## src/rtl/td4_core_gen.sv

```systemverilog
// td4_core_gen: parametrised TD4 ISA core with run/single-step control; optional HLT opcode when TD4_HALT_EN is defined.
// Latency: one instruction per executing clk edge; every output is registered and shows the result one cycle later.
// Backpressure: none; execution is gated by run_i or a step_i rising edge and simply holds state when neither is present.
module td4_core_gen #(
  parameter int DATA_W = 4,
  parameter int PC_W   = 4
) (
  input  logic              clk,
  input  logic              rst_n,
  input  logic              run_i,
  input  logic              step_i,
  input  logic [DATA_W+3:0] instr_i,
  input  logic [DATA_W-1:0] in_i,
  output logic [PC_W-1:0]   pc_o,
  output logic [DATA_W-1:0] out_o,
  output logic [DATA_W-1:0] rega_o,
  output logic [DATA_W-1:0] regb_o,
  output logic              carry_o,
  output logic              halted_o
);

  localparam logic [3:0] OP_ADD_A = 4'b0000;
  localparam logic [3:0] OP_MOV_AB = 4'b0001;
  localparam logic [3:0] OP_IN_A  = 4'b0010;
  localparam logic [3:0] OP_MOV_A = 4'b0011;
  localparam logic [3:0] OP_MOV_BA = 4'b0100;
  localparam logic [3:0] OP_ADD_B = 4'b0101;
  localparam logic [3:0] OP_IN_B  = 4'b0110;
  localparam logic [3:0] OP_MOV_B = 4'b0111;
`ifdef TD4_HALT_EN
  localparam logic [3:0] OP_HLT   = 4'b1000;
`endif
  localparam logic [3:0] OP_OUT_B = 4'b1001;
  localparam logic [3:0] OP_OUT_I = 4'b1011;
  localparam logic [3:0] OP_JNC   = 4'b1110;
  localparam logic [3:0] OP_JMP   = 4'b1111;

  logic [DATA_W-1:0] imm;
  logic [3:0]        op;
  assign {imm, op} = instr_i;

  // Architectural state
  logic [PC_W-1:0]   pc_q, pc_n;
  logic [DATA_W-1:0] a_q, a_n;
  logic [DATA_W-1:0] b_q, b_n;
  logic [DATA_W-1:0] out_q, out_n;
  logic              c_q, c_n;
  logic              step_q;
  logic              step_rise;
  logic              halted;
  logic              exec;

  assign step_rise = step_i & ~step_q;
  // A simultaneous run and step rise still executes a single instruction.
  assign exec      = (run_i | step_rise) & ~halted;

  // Jump target: imm truncated or zero-extended to the PC width.
  logic [PC_W-1:0] tgt;
  generate
    if (PC_W > DATA_W) begin : g_tgt_ext
      assign tgt = {{(PC_W-DATA_W){1'b0}}, imm};
    end else begin : g_tgt_trunc
      assign tgt = imm[PC_W-1:0];
    end
  endgenerate

  // Adder source operand selected by opcode; MOV/OUT-immediate forms add to zero.
  logic [DATA_W-1:0] src;
  always_comb begin
    src = '0;
    case (op)
      OP_ADD_A, OP_MOV_BA:           src = a_q;
      OP_ADD_B, OP_MOV_AB, OP_OUT_B: src = b_q;
      OP_IN_A, OP_IN_B:              src = in_i;
      default:                       src = '0;
    endcase
  end

  logic [DATA_W:0] sum;
  assign sum = {1'b0, src} + {1'b0, imm};

`ifdef TD4_HALT_EN
  logic hlt_op;
`endif

  // Next-state decode for one executed instruction.
  always_comb begin
    a_n   = a_q;
    b_n   = b_q;
    out_n = out_q;
    c_n   = c_q;
    pc_n  = pc_q + PC_W'(1);
`ifdef TD4_HALT_EN
    hlt_op = 1'b0;
`endif
    case (op)
      OP_ADD_A, OP_MOV_A, OP_MOV_AB, OP_IN_A: begin
        a_n = sum[DATA_W-1:0];
        c_n = sum[DATA_W];
      end
      OP_ADD_B, OP_MOV_B, OP_MOV_BA, OP_IN_B: begin
        b_n = sum[DATA_W-1:0];
        c_n = sum[DATA_W];
      end
      OP_OUT_B, OP_OUT_I: begin
        out_n = sum[DATA_W-1:0];
        c_n   = sum[DATA_W];
      end
      OP_JMP: begin
        pc_n = tgt;
        c_n  = 1'b0;
      end
      OP_JNC: begin
        // Tests the carry held before this edge.
        if (!c_q) pc_n = tgt;
        c_n = 1'b0;
      end
`ifdef TD4_HALT_EN
      OP_HLT: begin
        // PC stays on the HLT so the halt location remains visible.
        pc_n   = pc_q;
        hlt_op = 1'b1;
      end
`endif
      default: ;
    endcase
  end

  // Step edge detector tracks step_i every clock, halted or not.
  always_ff @(posedge clk or negedge rst_n) begin
    if (!rst_n) step_q <= 1'b0;
    else        step_q <= step_i;
  end

  // Architectural registers update only on executing edges.
  always_ff @(posedge clk or negedge rst_n) begin
    if (!rst_n) begin
      pc_q  <= '0;
      a_q   <= '0;
      b_q   <= '0;
      out_q <= '0;
      c_q   <= 1'b0;
    end else if (exec) begin
      pc_q  <= pc_n;
      a_q   <= a_n;
      b_q   <= b_n;
      out_q <= out_n;
      c_q   <= c_n;
    end
  end

`ifdef TD4_HALT_EN
  logic halted_q;
  // Halt is sticky; only reset releases it.
  always_ff @(posedge clk or negedge rst_n) begin
    if (!rst_n)               halted_q <= 1'b0;
    else if (exec && hlt_op)  halted_q <= 1'b1;
  end
  assign halted = halted_q;
`else
  assign halted = 1'b0;
`endif

  assign pc_o     = pc_q;
  assign out_o    = out_q;
  assign rega_o   = a_q;
  assign regb_o   = b_q;
  assign carry_o  = c_q;
  assign halted_o = halted;

endmodule
```

## config.mk

```make
export PLATFORM = ihp-sg13g2
export DESIGN_NAME = td4_core_gen
export DESIGN_NICKNAME = d
export VERILOG_FILES = /design/src/rtl/td4_core_gen.sv
export SDC_FILE = /design/constraint.sdc
export NUM_CORES = 1
export LEC_CHECK = 0
export BUFFER_PORTS_ARGS = -buffer_cell sg13g2_buf_2
export CAP_MARGIN = 20
export CORE_UTILIZATION = 47
export CTS_CLUSTER_SIZE = 7
export DETAILED_ROUTE_END_ITERATION = 10
export PLACE_DENSITY = 0.73
export SYNTH_ARGS = -nofsm -noshare
export SYNTH_HDL_FRONTEND = slang
export SYNTH_SLANG_ARGS = --single-unit
```

## constraint.sdc

```tcl
create_clock -name clk -period 1.5 [get_ports clk]
set_input_delay 0.3 -clock clk [delete_from_list [all_inputs] [get_ports clk]]
set_output_delay 0.3 -clock clk [all_outputs]
set_load 0.02 [all_outputs]
```

==> impl_metrics.env, run 1 <==
export IMPL_status="finished clean"
export IMPL_clock_path_buffers=2
export IMPL_first_global_vias=1051
export IMPL_gp_routability_congestion=0.490
export IMPL_critPathSlowestCell="nor2_1"
export IMPL_crit_path_start="instr_i[3]"
export IMPL_crit_path_end_kind="register"
export IMPL_synth_comb_area_leader="simple AND/OR/NAND/NOR gates"
export IMPL_dr_pass1_iters=4
export IMPL_crit_chain="buf_2, nor2_1, nand3_1, nand4_1, nand3_1, a21oi_1, nand3b_1"
export IMPL_cp_data_required_time_ns=1.58
export IMPL_synth_area_leaders="dfrbpq_1, mux2_1, a21oi_1, nand2_1, nand3_1"
export IMPL_ctsHoldBuffers=0
export IMPL_holdPathStages=1
export IMPL_drc=0
export IMPL_cp_top_family="simple AND/OR/NAND/NOR gates"
export IMPL_worst_pin_slew_ns=0.302
export IMPL_drv_slew=0
export IMPL_cts_made_buffers=5
export IMPL_cts_tree="built"
export IMPL_start_kind="input pin"
export IMPL_hpwl_um=3380
export IMPL_synth_seq_cells=18
export IMPL_r2r_slack_ns=0.42
export IMPL_grt_usage_pct=6.18
export IMPL_clock_sinks=18
export IMPL_overflow=0
export IMPL_path_class="in -> reg"
export IMPL_std_cell_rows=17
export IMPL_synthMuxAreaShare_pct=11.5
export IMPL_cpMostUsedCell="nand3_1"
export IMPL_fin_tns_setup_ns=0
export IMPL_dp_slack_ns=0.103
export IMPL_io_pins=34
export IMPL_cap_viol_max_count=0
export IMPL_die_y_um=101
export IMPL_finalCritPeriodShare_pct=80.5
export IMPL_num_vias=1096
export IMPL_syn_avg_cell_area_um2=15.8
export IMPL_rsz0062_at_grt="no"
export IMPL_synth_top_area_cell="dfrbpq_1"
export IMPL_diodes=0
export IMPL_path_max_fanout=7
export IMPL_p_leak_uw=0.126
export IMPL_fp_dieW_um=101
export IMPL_wl_per_cell_um=25.2
export IMPL_die_area_mm2=0.0102
export IMPL_synth_compound_area_share_pct=10.6
export IMPL_critPathCapture="out_o[3]"
export IMPL_peakVddDrop_uv=3770
export IMPL_syn_to_final_growth_pct=16.0
export IMPL_fmax_mhz=828
export IMPL_viasPerCell=6.45
export IMPL_cp_depth=7
export IMPL_clock_latency_ns=0.20
export IMPL_core_area_mm2=0.00423
export IMPL_r2r_end="out_o[3]"
export IMPL_crit_path_max_incr_delay_ns=0.23
export IMPL_wl_um=4290
export IMPL_ant_nets=0
export IMPL_nNetsFinal=186
export IMPL_synth_cells=130
export IMPL_yosys_area_share_simple_pct=28.8
export IMPL_fin_ws_ns=0.293
export IMPL_grt_pass1_wl_um=6720
export IMPL_synth_top_area_share_pct=42.9
export IMPL_path_buf_inv=1
export IMPL_start_util_pct=48.7
export IMPL_port_buffers=32
export IMPL_maxSlewHeadroom_pct=88.0
export IMPL_synthDistinctLibCells=24
export IMPL_tap_cells=0
export IMPL_fin_skew_ns=0.00691
export IMPL_drv_fanout=0
export IMPL_multi_input_area_mm2=0.00109
export IMPL_rr_worst_depth=7
export IMPL_synth_xor_area_share_pct=2.12
export IMPL_drt_iter0_markers=95
export IMPL_n_fill_cell=244
export IMPL_cts_setup_buffers=0
export IMPL_antenna_found_initial=0
export IMPL_fin_crit_ns=1.21
export IMPL_synth_area_mm2=0.00206
export IMPL_final_seq_area_um2=882
export IMPL_arrival_ns=1.29
export IMPL_hold_viol=0
export IMPL_htreeDepth=2
export IMPL_setup_viol=0
export IMPL_clk_pin_slew_ns=0.06
export IMPL_hold_path_class="in -> reg"
export IMPL_ys_seq_area_share_pct=42.9
export IMPL_layout_drive_gt1_share_pct=22.9
export IMPL_synth_nets=146
export IMPL_cts_resized=0
export IMPL_p_per_area_mw_per_mm2=666
export IMPL_grt_max_degree=9
export IMPL_reg2reg_from="step_q"
export IMPL_yosys_warnings=1
export IMPL_clock_root_buffer="buf_2"
-- metal layers --
layer	wire length [um]	up-vias	part of all wire, %	global-route usage (%)
Metal1	-	554	-	-
Metal2	2100	486	49	15.8
Metal3	1890	56	44	9.33
Metal4	302	0	7.0	0.520
Metal5	0	-	0	0
-- cells by family (layout without fill, tap and decap cells) --
logic type	count (synthesis)	count (layout)
simple gates	64	64
compound gates	23	23
flops	18	18
mux	13	13
buf+inv	8	48
xor+xnor	3	3
other cells	1	1
-- cells in the mapped netlist --
| cell | number |
|---|---|
| a21o_1 | 1 |
| a21oi_1 | 12 |
| a221oi_1 | 1 |
| and2_1 | 4 |
| and3_1 | 3 |
| buf_1 | 4 |
| buf_4 | 1 |
| buf_8 | 1 |
| dfrbpq_1 | 18 |
| inv_1 | 2 |
| mux2_1 | 13 |
| nand2_1 | 13 |
| nand2_2 | 1 |
| nand2b_1 | 7 |
| nand3_1 | 10 |
| nand3b_1 | 5 |
| nand4_1 | 7 |
| nor2_1 | 6 |
| nor2b_2 | 1 |
| nor3_1 | 7 |
| o21ai_1 | 9 |
| tielo | 1 |
| xnor2_1 | 2 |
| xor2_1 | 1 |
-- final cells by class --
cell class,count,share of cell area (%)
Multi-Input combinational cell,103,45.7
Sequential cell,18,36.9
Timing Repair Buffer,39,14.3
Clock buffer,5,1.90
Clock inverter,2,0.456
Inverter,2,0.456
Tie cell,1,0.304
-- cell usage in the layout (no fill, tap or decap), types with 6 or more instances in the layout --
cell,netlist,layout
buf_2,0,37
dfrbpq_1,18,18
mux2_1,13,13
nand2_1,13,13
a21oi_1,12,12
nand3_1,10,10
o21ai_1,9,9
nand4_1,7,7
nor3_1,7,7
nand2b_1,7,7
buf_1,4,7
nor2_1,6,6
-- through the flow --
| step | cell area [um^2] | std cells | total power [uW] | hold WS, ns | utilization (%) |
|---|---|---|---|---|---|
| 6_report | 2390 | 170 | 1590 | 0.201 | 56.5 |
| 5_1_grt | 2390 | 170 | 1670 | 0.171 | 56.5 |
| 4_1_cts | 2390 | 170 | 1600 | 0.194 | 56.5 |
| 3_5_place_dp | 2330 | 163 | 1420 | 0.303 | 55.2 |
| 3_3_place_gp | 2330 | 163 | 1410 | 0.294 | 55.2 |
| 2_1_floorplan | 2060 | 130 | 1220 | 0.332 | - |
-- registers in the layout, indices dropped and copies added, names as in the netlist --
signal   count
pc_o         4
regb_o       4
step_q       1
out_o        4
rega_o       4
carry_o      1
-- where the power goes --
group	switching, uW	internal, uW
logic	261	217
registers	78.4	853
clock network	109	70.2
total	449	1140
-- worst min path at each step --
| stage | startpoint | end | slack (ns) |
|---|---|---|---|
| global route | step_i | step_q | 0.17 |
| finish | step_i | step_q | 0.20 |
| CTS | step_i | step_q | 0.19 |
| detailed placement | carry_o | carry_o | 0.30 |
| global placement | pc_o[1] | pc_o[1] | 0.29 |
| floorplan | step_i | step_q | 0.33 |
-- worst register-to-register path: cells and delay by family, from the launching register on --
kind,cells,stage delay (ns)
buffers and inverters,2,0.23
AOI/OAI and AO/OA,3,0.35
and+or+nand+nor,2,0.21
DFF,1,0.18
(Power assumes the default switching activity.)
==> inputs of run 2 (changes only) <==
==> constraint.sdc (replaced) <==
create_clock -name clk -period 1.2 [get_ports clk]
set_input_delay 0.24 -clock clk [delete_from_list [all_inputs] [get_ports clk]]
set_output_delay 0.24 -clock clk [all_outputs]
set_load 0.02 [all_outputs]
==> run 2 against run 1 <==
Total power grew 27%. Global-route usage grew 0.45 points. Wire length grew 8.6%. Register-to-register slack lost 0.29 ns. Clock power grew 29%. Die area is the same. Critical path depth grew 1. Non-clock buffer count grew 21. Sequential share of layout area shrank 2.5 points. Critical path type unchanged. Critical endpoint unchanged.
==> impl_metrics.env, run 2 (same netlist as run 1, synthesis figures left out) <==
export IMPL_grt_max_degree=9
export IMPL_fin_skew_ns=0.0180
export IMPL_arrival_ns=1.17
export IMPL_hold_ws_ns=0.149
export IMPL_crit_path_end_kind="register"
export IMPL_hold_path_class="in -> reg"
export IMPL_syn_to_final_growth_pct=24.4
export IMPL_start_util_pct=48.7
export IMPL_cap_viol_max_count=0
export IMPL_start_kind="input pin"
export IMPL_fmax_mhz=908
export IMPL_n_fill_cell=245
export IMPL_cts_setup_buffers=0
export IMPL_p_leak_uw=0.115
export IMPL_setup_viol=0
export IMPL_clock_root_buffer="buf_2"
export IMPL_clk_pin_slew_ns=0.06
export IMPL_cp_data_required_time_ns=1.27
export IMPL_worst_pin_slew_ns=0.245
export IMPL_power_frac_seq_pct=57.6
export IMPL_num_vias=1166
export IMPL_switching_share_pct=28.6
export IMPL_power_switching_uw=577
export IMPL_ctsHoldBuffers=0
export IMPL_rsz0062_at_grt="no"
export IMPL_core_area_mm2=0.00423
export IMPL_htreeDepth=2
export IMPL_peakVddDrop_uv=5730
export IMPL_die_y_um=101
export IMPL_grt_usage_pct=6.63
export IMPL_status="finished clean"
export IMPL_cts_resized=0
export IMPL_clock_latency_ns=0.20
export IMPL_overflow=0
export IMPL_tap_cells=0
export IMPL_grt_pass1_wl_um=7500
export IMPL_std_cell_rows=17
export IMPL_ant_nets=0
export IMPL_drv_slew=0
export IMPL_viasPerCell=6.10
export IMPL_nNetsFinal=207
export IMPL_diodes=0
export IMPL_first_global_vias=1187
export IMPL_p_int_uw=1440
export IMPL_hold_viol=0
export IMPL_pwr_share_clk_pct=11.5
export IMPL_cts_tree="built"
export IMPL_wl_per_cell_um=24.4
export IMPL_drc=0
export IMPL_fin_util_pct=60.6
export IMPL_gp_routability_congestion=0.491
export IMPL_wl_um=4660
export IMPL_path_class="in -> reg"
export IMPL_dr_pass1_iters=4
export IMPL_p_per_area_mw_per_mm2=788
export IMPL_drt_iter0_markers=111
export IMPL_pwr_share_comb_pct=30.9
export IMPL_hpwl_um=3780
export IMPL_layout_commonest_cell="buf_2"
export IMPL_port_buffers=32
export IMPL_final_cell_mix="buf_2, buf_1, dfrbpq_1"
export IMPL_antenna_found_initial=0
export IMPL_clock_path_buffers=2
export IMPL_fp_dieW_um=101
export IMPL_die_area_mm2=0.0102
export IMPL_drv_fanout=0
export IMPL_layout_drive_gt1_share_pct=23.0
export IMPL_fin_crit_ns=1.10
export IMPL_path_max_fanout=6
export IMPL_maxSlewHeadroom_pct=90.2
export IMPL_io_pins=34
export IMPL_finalCritPeriodShare_pct=91.8
export IMPL_cts_made_buffers=5
export IMPL_clock_sinks=18
run 2: cell types whose count changed in the layout (fill, tap and decap cells not counted), sizes merged:
cell / previous run / this run
buf: 44 / 65
run 2: path summary, 6_finish.rpt:
check / startpoint / end / slack [ns] / cells past startpoint
max: instr_i[1] / out_o[3] / 0.1 / 8
min: step_i / step_q / 0.15 / 1
max reg2reg: rega_o[1] / regb_o[2] / 0.13 / 6
min reg2reg: out_o[0] / out_o[0] / 0.32 / 1
max in group asynchronous: rst_n / rega_o[0] / 0.65 / 2
min in group asynchronous: rst_n / regb_o[1] / 0.24 / 1
run 2: layer usage:
metal	share of wire [%]	wire (um)	up-vias	GRT usage, %
Metal2	52	2440	520	17.2
Metal3	42	1960	44	9.61
Metal5	0	0	-	0
Metal4	5.6	259	0	0.851
Metal1	-	-	602	-
run 2: area by class of cell:
cell class / count / area (um^2) / share of cell area (%)
multi-input cells: 103 / 1090 / 42.6
inverters: 2 / 10.9 / 0.425
tie cells: 1 / 7.26 / 0.283
clock buffers: 5 / 45.4 / 1.77
repair buffers: 60 / 513 / 20.1
flip-flops and latches: 18 / 882 / 34.4
clock inverters: 2 / 10.9 / 0.425
run 2: critical path, cell delays in order:
cell,delay (ns)
buf_2,0.10
nor2b_2,0.12
buf_1,0.11
nand3_1,0.10
a21oi_1,0.21
o21ai_1,0.12
a21oi_1,0.08
nand3b_1,0.08
run 2: metrics by stage:
| step | total power, uW | cell area, um^2 | setup TNS (ns) | worst slack (ns) | std cells |
|---|---|---|---|---|---|
| after floorplan | 1530 | 2060 | 0 | 0.110 | 130 |
| after global placement | 1780 | 2500 | -0.304 | -0.0410 | 184 |
| after detailed placement | 1810 | 2500 | -0.710 | -0.0933 | 184 |
| after CTS | 2040 | 2560 | 0 | 0.109 | 191 |
| after global routing | 2130 | 2560 | 0 | 0.0128 | 191 |
| final | 2020 | 2560 | 0 | 0.0983 | 191 |
run 2: power by group through the flow:
stage	Combinational (uW)	Sequential (uW)	Clock, uW
4_1_cts	633	1170	236
3_3_place_gp	612	1170	0
3_5_place_dp	630	1180	0
5_1_grt	686	1180	263
2_1_floorplan	261	1270	0
6_report	624	1160	232
==> inputs of run 3 (changes only) <==
--- a/config.mk
+++ b/config.mk
@@ -8,6 +8,7 @@
 export BUFFER_PORTS_ARGS = -buffer_cell sg13g2_buf_2
 export CAP_MARGIN = 20
 export CORE_UTILIZATION = 47
+export CTS_CLUSTER_DIAMETER = 80
 export CTS_CLUSTER_SIZE = 7
 export DETAILED_ROUTE_END_ITERATION = 10
 export PLACE_DENSITY = 0.73
==> constraint.sdc (replaced) <==
create_clock -name clk -period 1.09 [get_ports clk]
set_input_delay 0.218 -clock clk [delete_from_list [all_inputs] [get_ports clk]]
set_output_delay 0.218 -clock clk [all_outputs]
set_load 0.02 [all_outputs]
==> run 3 against run 2 <==
Clock power up 12%. Global-route usage rose by 0.14 points. Highest routed layer unchanged. Wire length rose by 2.0%. Sequential power rose by 10%. Cell area grew 3.5%. Via count rose by 2.1%. Setup slack got worse by 0.070 ns.
==> impl_metrics.env, run 3 (same netlist as run 1, synthesis figures left out) <==
export IMPL_wl_um=4750
export IMPL_layout_cells_non_filler=200
export IMPL_rsz0062_at_grt="yes"
export IMPL_start_util_pct=48.7
export IMPL_n_fill_cell=230
export IMPL_pwr_share_comb_pct=31.4
export IMPL_num_vias=1191
export IMPL_rr_worst_depth=7
export IMPL_holdPathStages=1
export IMPL_grt_pass1_wl_um=7650
export IMPL_die_y_um=101
export IMPL_die_area_mm2=0.0102
export IMPL_reg2reg_from="rega_o[0]"
export IMPL_cap_viol_max_count=0
export IMPL_min_from="step_i"
export IMPL_power_switching_uw=649
export IMPL_path_buf_inv=1
export IMPL_fmax_mhz=942
export IMPL_path_class="reg -> reg"
export IMPL_crit_chain="mux2_1, nand3_1, nand4_1, nand3_1, buf_4, nand4_1, nand3b_1"
export IMPL_r2r_end="out_o[3]"
export IMPL_wl_per_cell_um=23.7
export IMPL_syn_to_final_growth_pct=28.7
export IMPL_first_global_vias=1188
export IMPL_clk_pin_slew_ns=0.06
export IMPL_placed_cells=191
export IMPL_metal3_length_um=2010
export IMPL_clock_root_buffer="buf_2"
export IMPL_hold_viol=0
export IMPL_nNetsFinal=216
export IMPL_cp_data_required_time_ns=1.16
export IMPL_crit_path_end_kind="register"
export IMPL_status="finished clean"
export IMPL_finalCritPeriodShare_pct=97.4
export IMPL_ctsHoldBuffers=0
export IMPL_clock_path_buffers=2
export IMPL_drc=0
export IMPL_arrival_ns=1.13
export IMPL_diodes=0
export IMPL_wl_metal4_um=229
export IMPL_p_leak_uw=0.114
export IMPL_std_cell_rows=17
export IMPL_hpwl_um=3810
export IMPL_path_max_fanout=5
export IMPL_gp_routability_congestion=0.492
export IMPL_crit_path_max_incr_delay_ns=0.19
export IMPL_peakVddDrop_uv=6480
export IMPL_fp_dieW_um=101
export IMPL_overflow=0
export IMPL_worst_pin_slew_ns=0.231
export IMPL_tap_cells=0
export IMPL_grt_max_degree=9
export IMPL_hold_path_class="in -> reg"
export IMPL_power_frac_seq_pct=57.1
export IMPL_switching_share_pct=28.9
export IMPL_drt_iter0_markers=190
export IMPL_clock_latency_ns=0.20
export IMPL_viasPerCell=5.96
export IMPL_port_buffers=32
export IMPL_cts_tree="built"
export IMPL_cts_made_buffers=5
export IMPL_maxSlewHeadroom_pct=90.8
export IMPL_critPathSlowestCell="dfrbpq_1"
export IMPL_r2r_slack_ns=0.03
export IMPL_antenna_found_initial=0
export IMPL_final_cell_mix="buf_2, buf_1, dfrbpq_1"
export IMPL_min_to="step_q"
export IMPL_p_int_uw=1600
export IMPL_hold_ws_ns=0.131
export IMPL_setup_viol=0
export IMPL_grt_usage_pct=6.77
export IMPL_layout_drive_gt1_share_pct=24.5
export IMPL_total_power_uw=2250
export IMPL_io_pins=34
export IMPL_dr_pass1_iters=4
export IMPL_cp_top_family="simple AND/OR/NAND/NOR gates"
export IMPL_layout_commonest_cell="buf_2"
export IMPL_clock_sinks=18
export IMPL_drv_fanout=0
export IMPL_wl_metal2_um=2500
export IMPL_htreeDepth=2
export IMPL_pwr_share_clk_pct=11.5
export IMPL_ant_nets=0
export IMPL_p_per_area_mw_per_mm2=848
export IMPL_fin_skew_ns=0.0172
export IMPL_drv_slew=0
export IMPL_core_area_mm2=0.00423
export IMPL_start_kind="register"
export IMPL_fin_crit_ns=1.06
==> run 3: changes by cell type in the layout (fill, tap and decap cells not counted), sizes merged <==
cell,delta
buf,+9
==> run 3: cell type report <==
cell class              instances  area [um^2]  share of cell area (%)
clock inverters                 2         10.9                   0.411
multi-input cells             103         1100                    41.7
repair buffers                 69          588                    22.2
inverters                       2         10.9                   0.411
clock buffers                   5         45.4                    1.71
flip-flops and latches         18          882                    33.3
tie cells                       1         7.26                   0.274
==> run 3: worst max path at each step <==
stage | startpoint | slack [ns] | endpoint | depth (start not counted)
finish | rega_o[0] | 0.03 | out_o[3] | 7
global route | rega_o[0] | -0.05 | out_o[3] | 7
CTS | rega_o[1] | 0.02 | regb_o[2] | 6
detailed placement | instr_i[1] | -0.16 | regb_o[2] | 8
global placement | instr_i[1] | -0.12 | regb_o[2] | 8
floorplan | instr_i[1] | 0.02 | rega_o[3] | 7
==> run 3: worst register-to-register path, delay by kind of cell, from the launching register on <==
family                 cells  stage delay [ns]
buffers and inverters      1             0.11
DFF                        1             0.19
muxes                      1             0.13
and+or+nand+nor            5             0.50
==> run 3: stage by stage <==
stage | cell area (um^2) | setup slack (ns) | TNS [ns] | utilization, %
2_1_floorplan | 2060 | 0.0218 | 0 | -
3_3_place_gp | 2560 | -0.122 | -0.981 | 60.5
3_5_place_dp | 2560 | -0.161 | -1.43 | 60.5
4_1_cts | 2610 | 0.0235 | 0 | 61.9
5_1_grt | 2650 | -0.0537 | -0.164 | 62.7
6_report | 2650 | 0.0282 | 0 | 62.7
==> run 3: what timing repair did <==
| action | in CTS | in global routing |
|---|---|---|
| resized for setup | 0 | 4 |
| endpoints found under the setup margin | 0 | 8 |
| setup buffers | 0 | 2 |
==> run 3: power groups by stage <==
| stage | registers [uW] | clock network (uW) | logic (uW) |
|---|---|---|---|
| 2_1_floorplan | 1400 | 0 | 288 |
| 3_3_place_gp | 1290 | 0 | 685 |
| 3_5_place_dp | 1300 | 0 | 706 |
| 4_1_cts | 1280 | 261 | 709 |
| 5_1_grt | 1300 | 292 | 778 |
| 6_report | 1280 | 259 | 706 |
==> run 3: per-layer routing <==
layer	vias up	global-route usage (%)	part of all wire [%]
Metal1	616	-	-
Metal2	530	18.7	53
Metal3	45	9.54	42
Metal4	0	0.189	4.8
Metal5	-	0	0
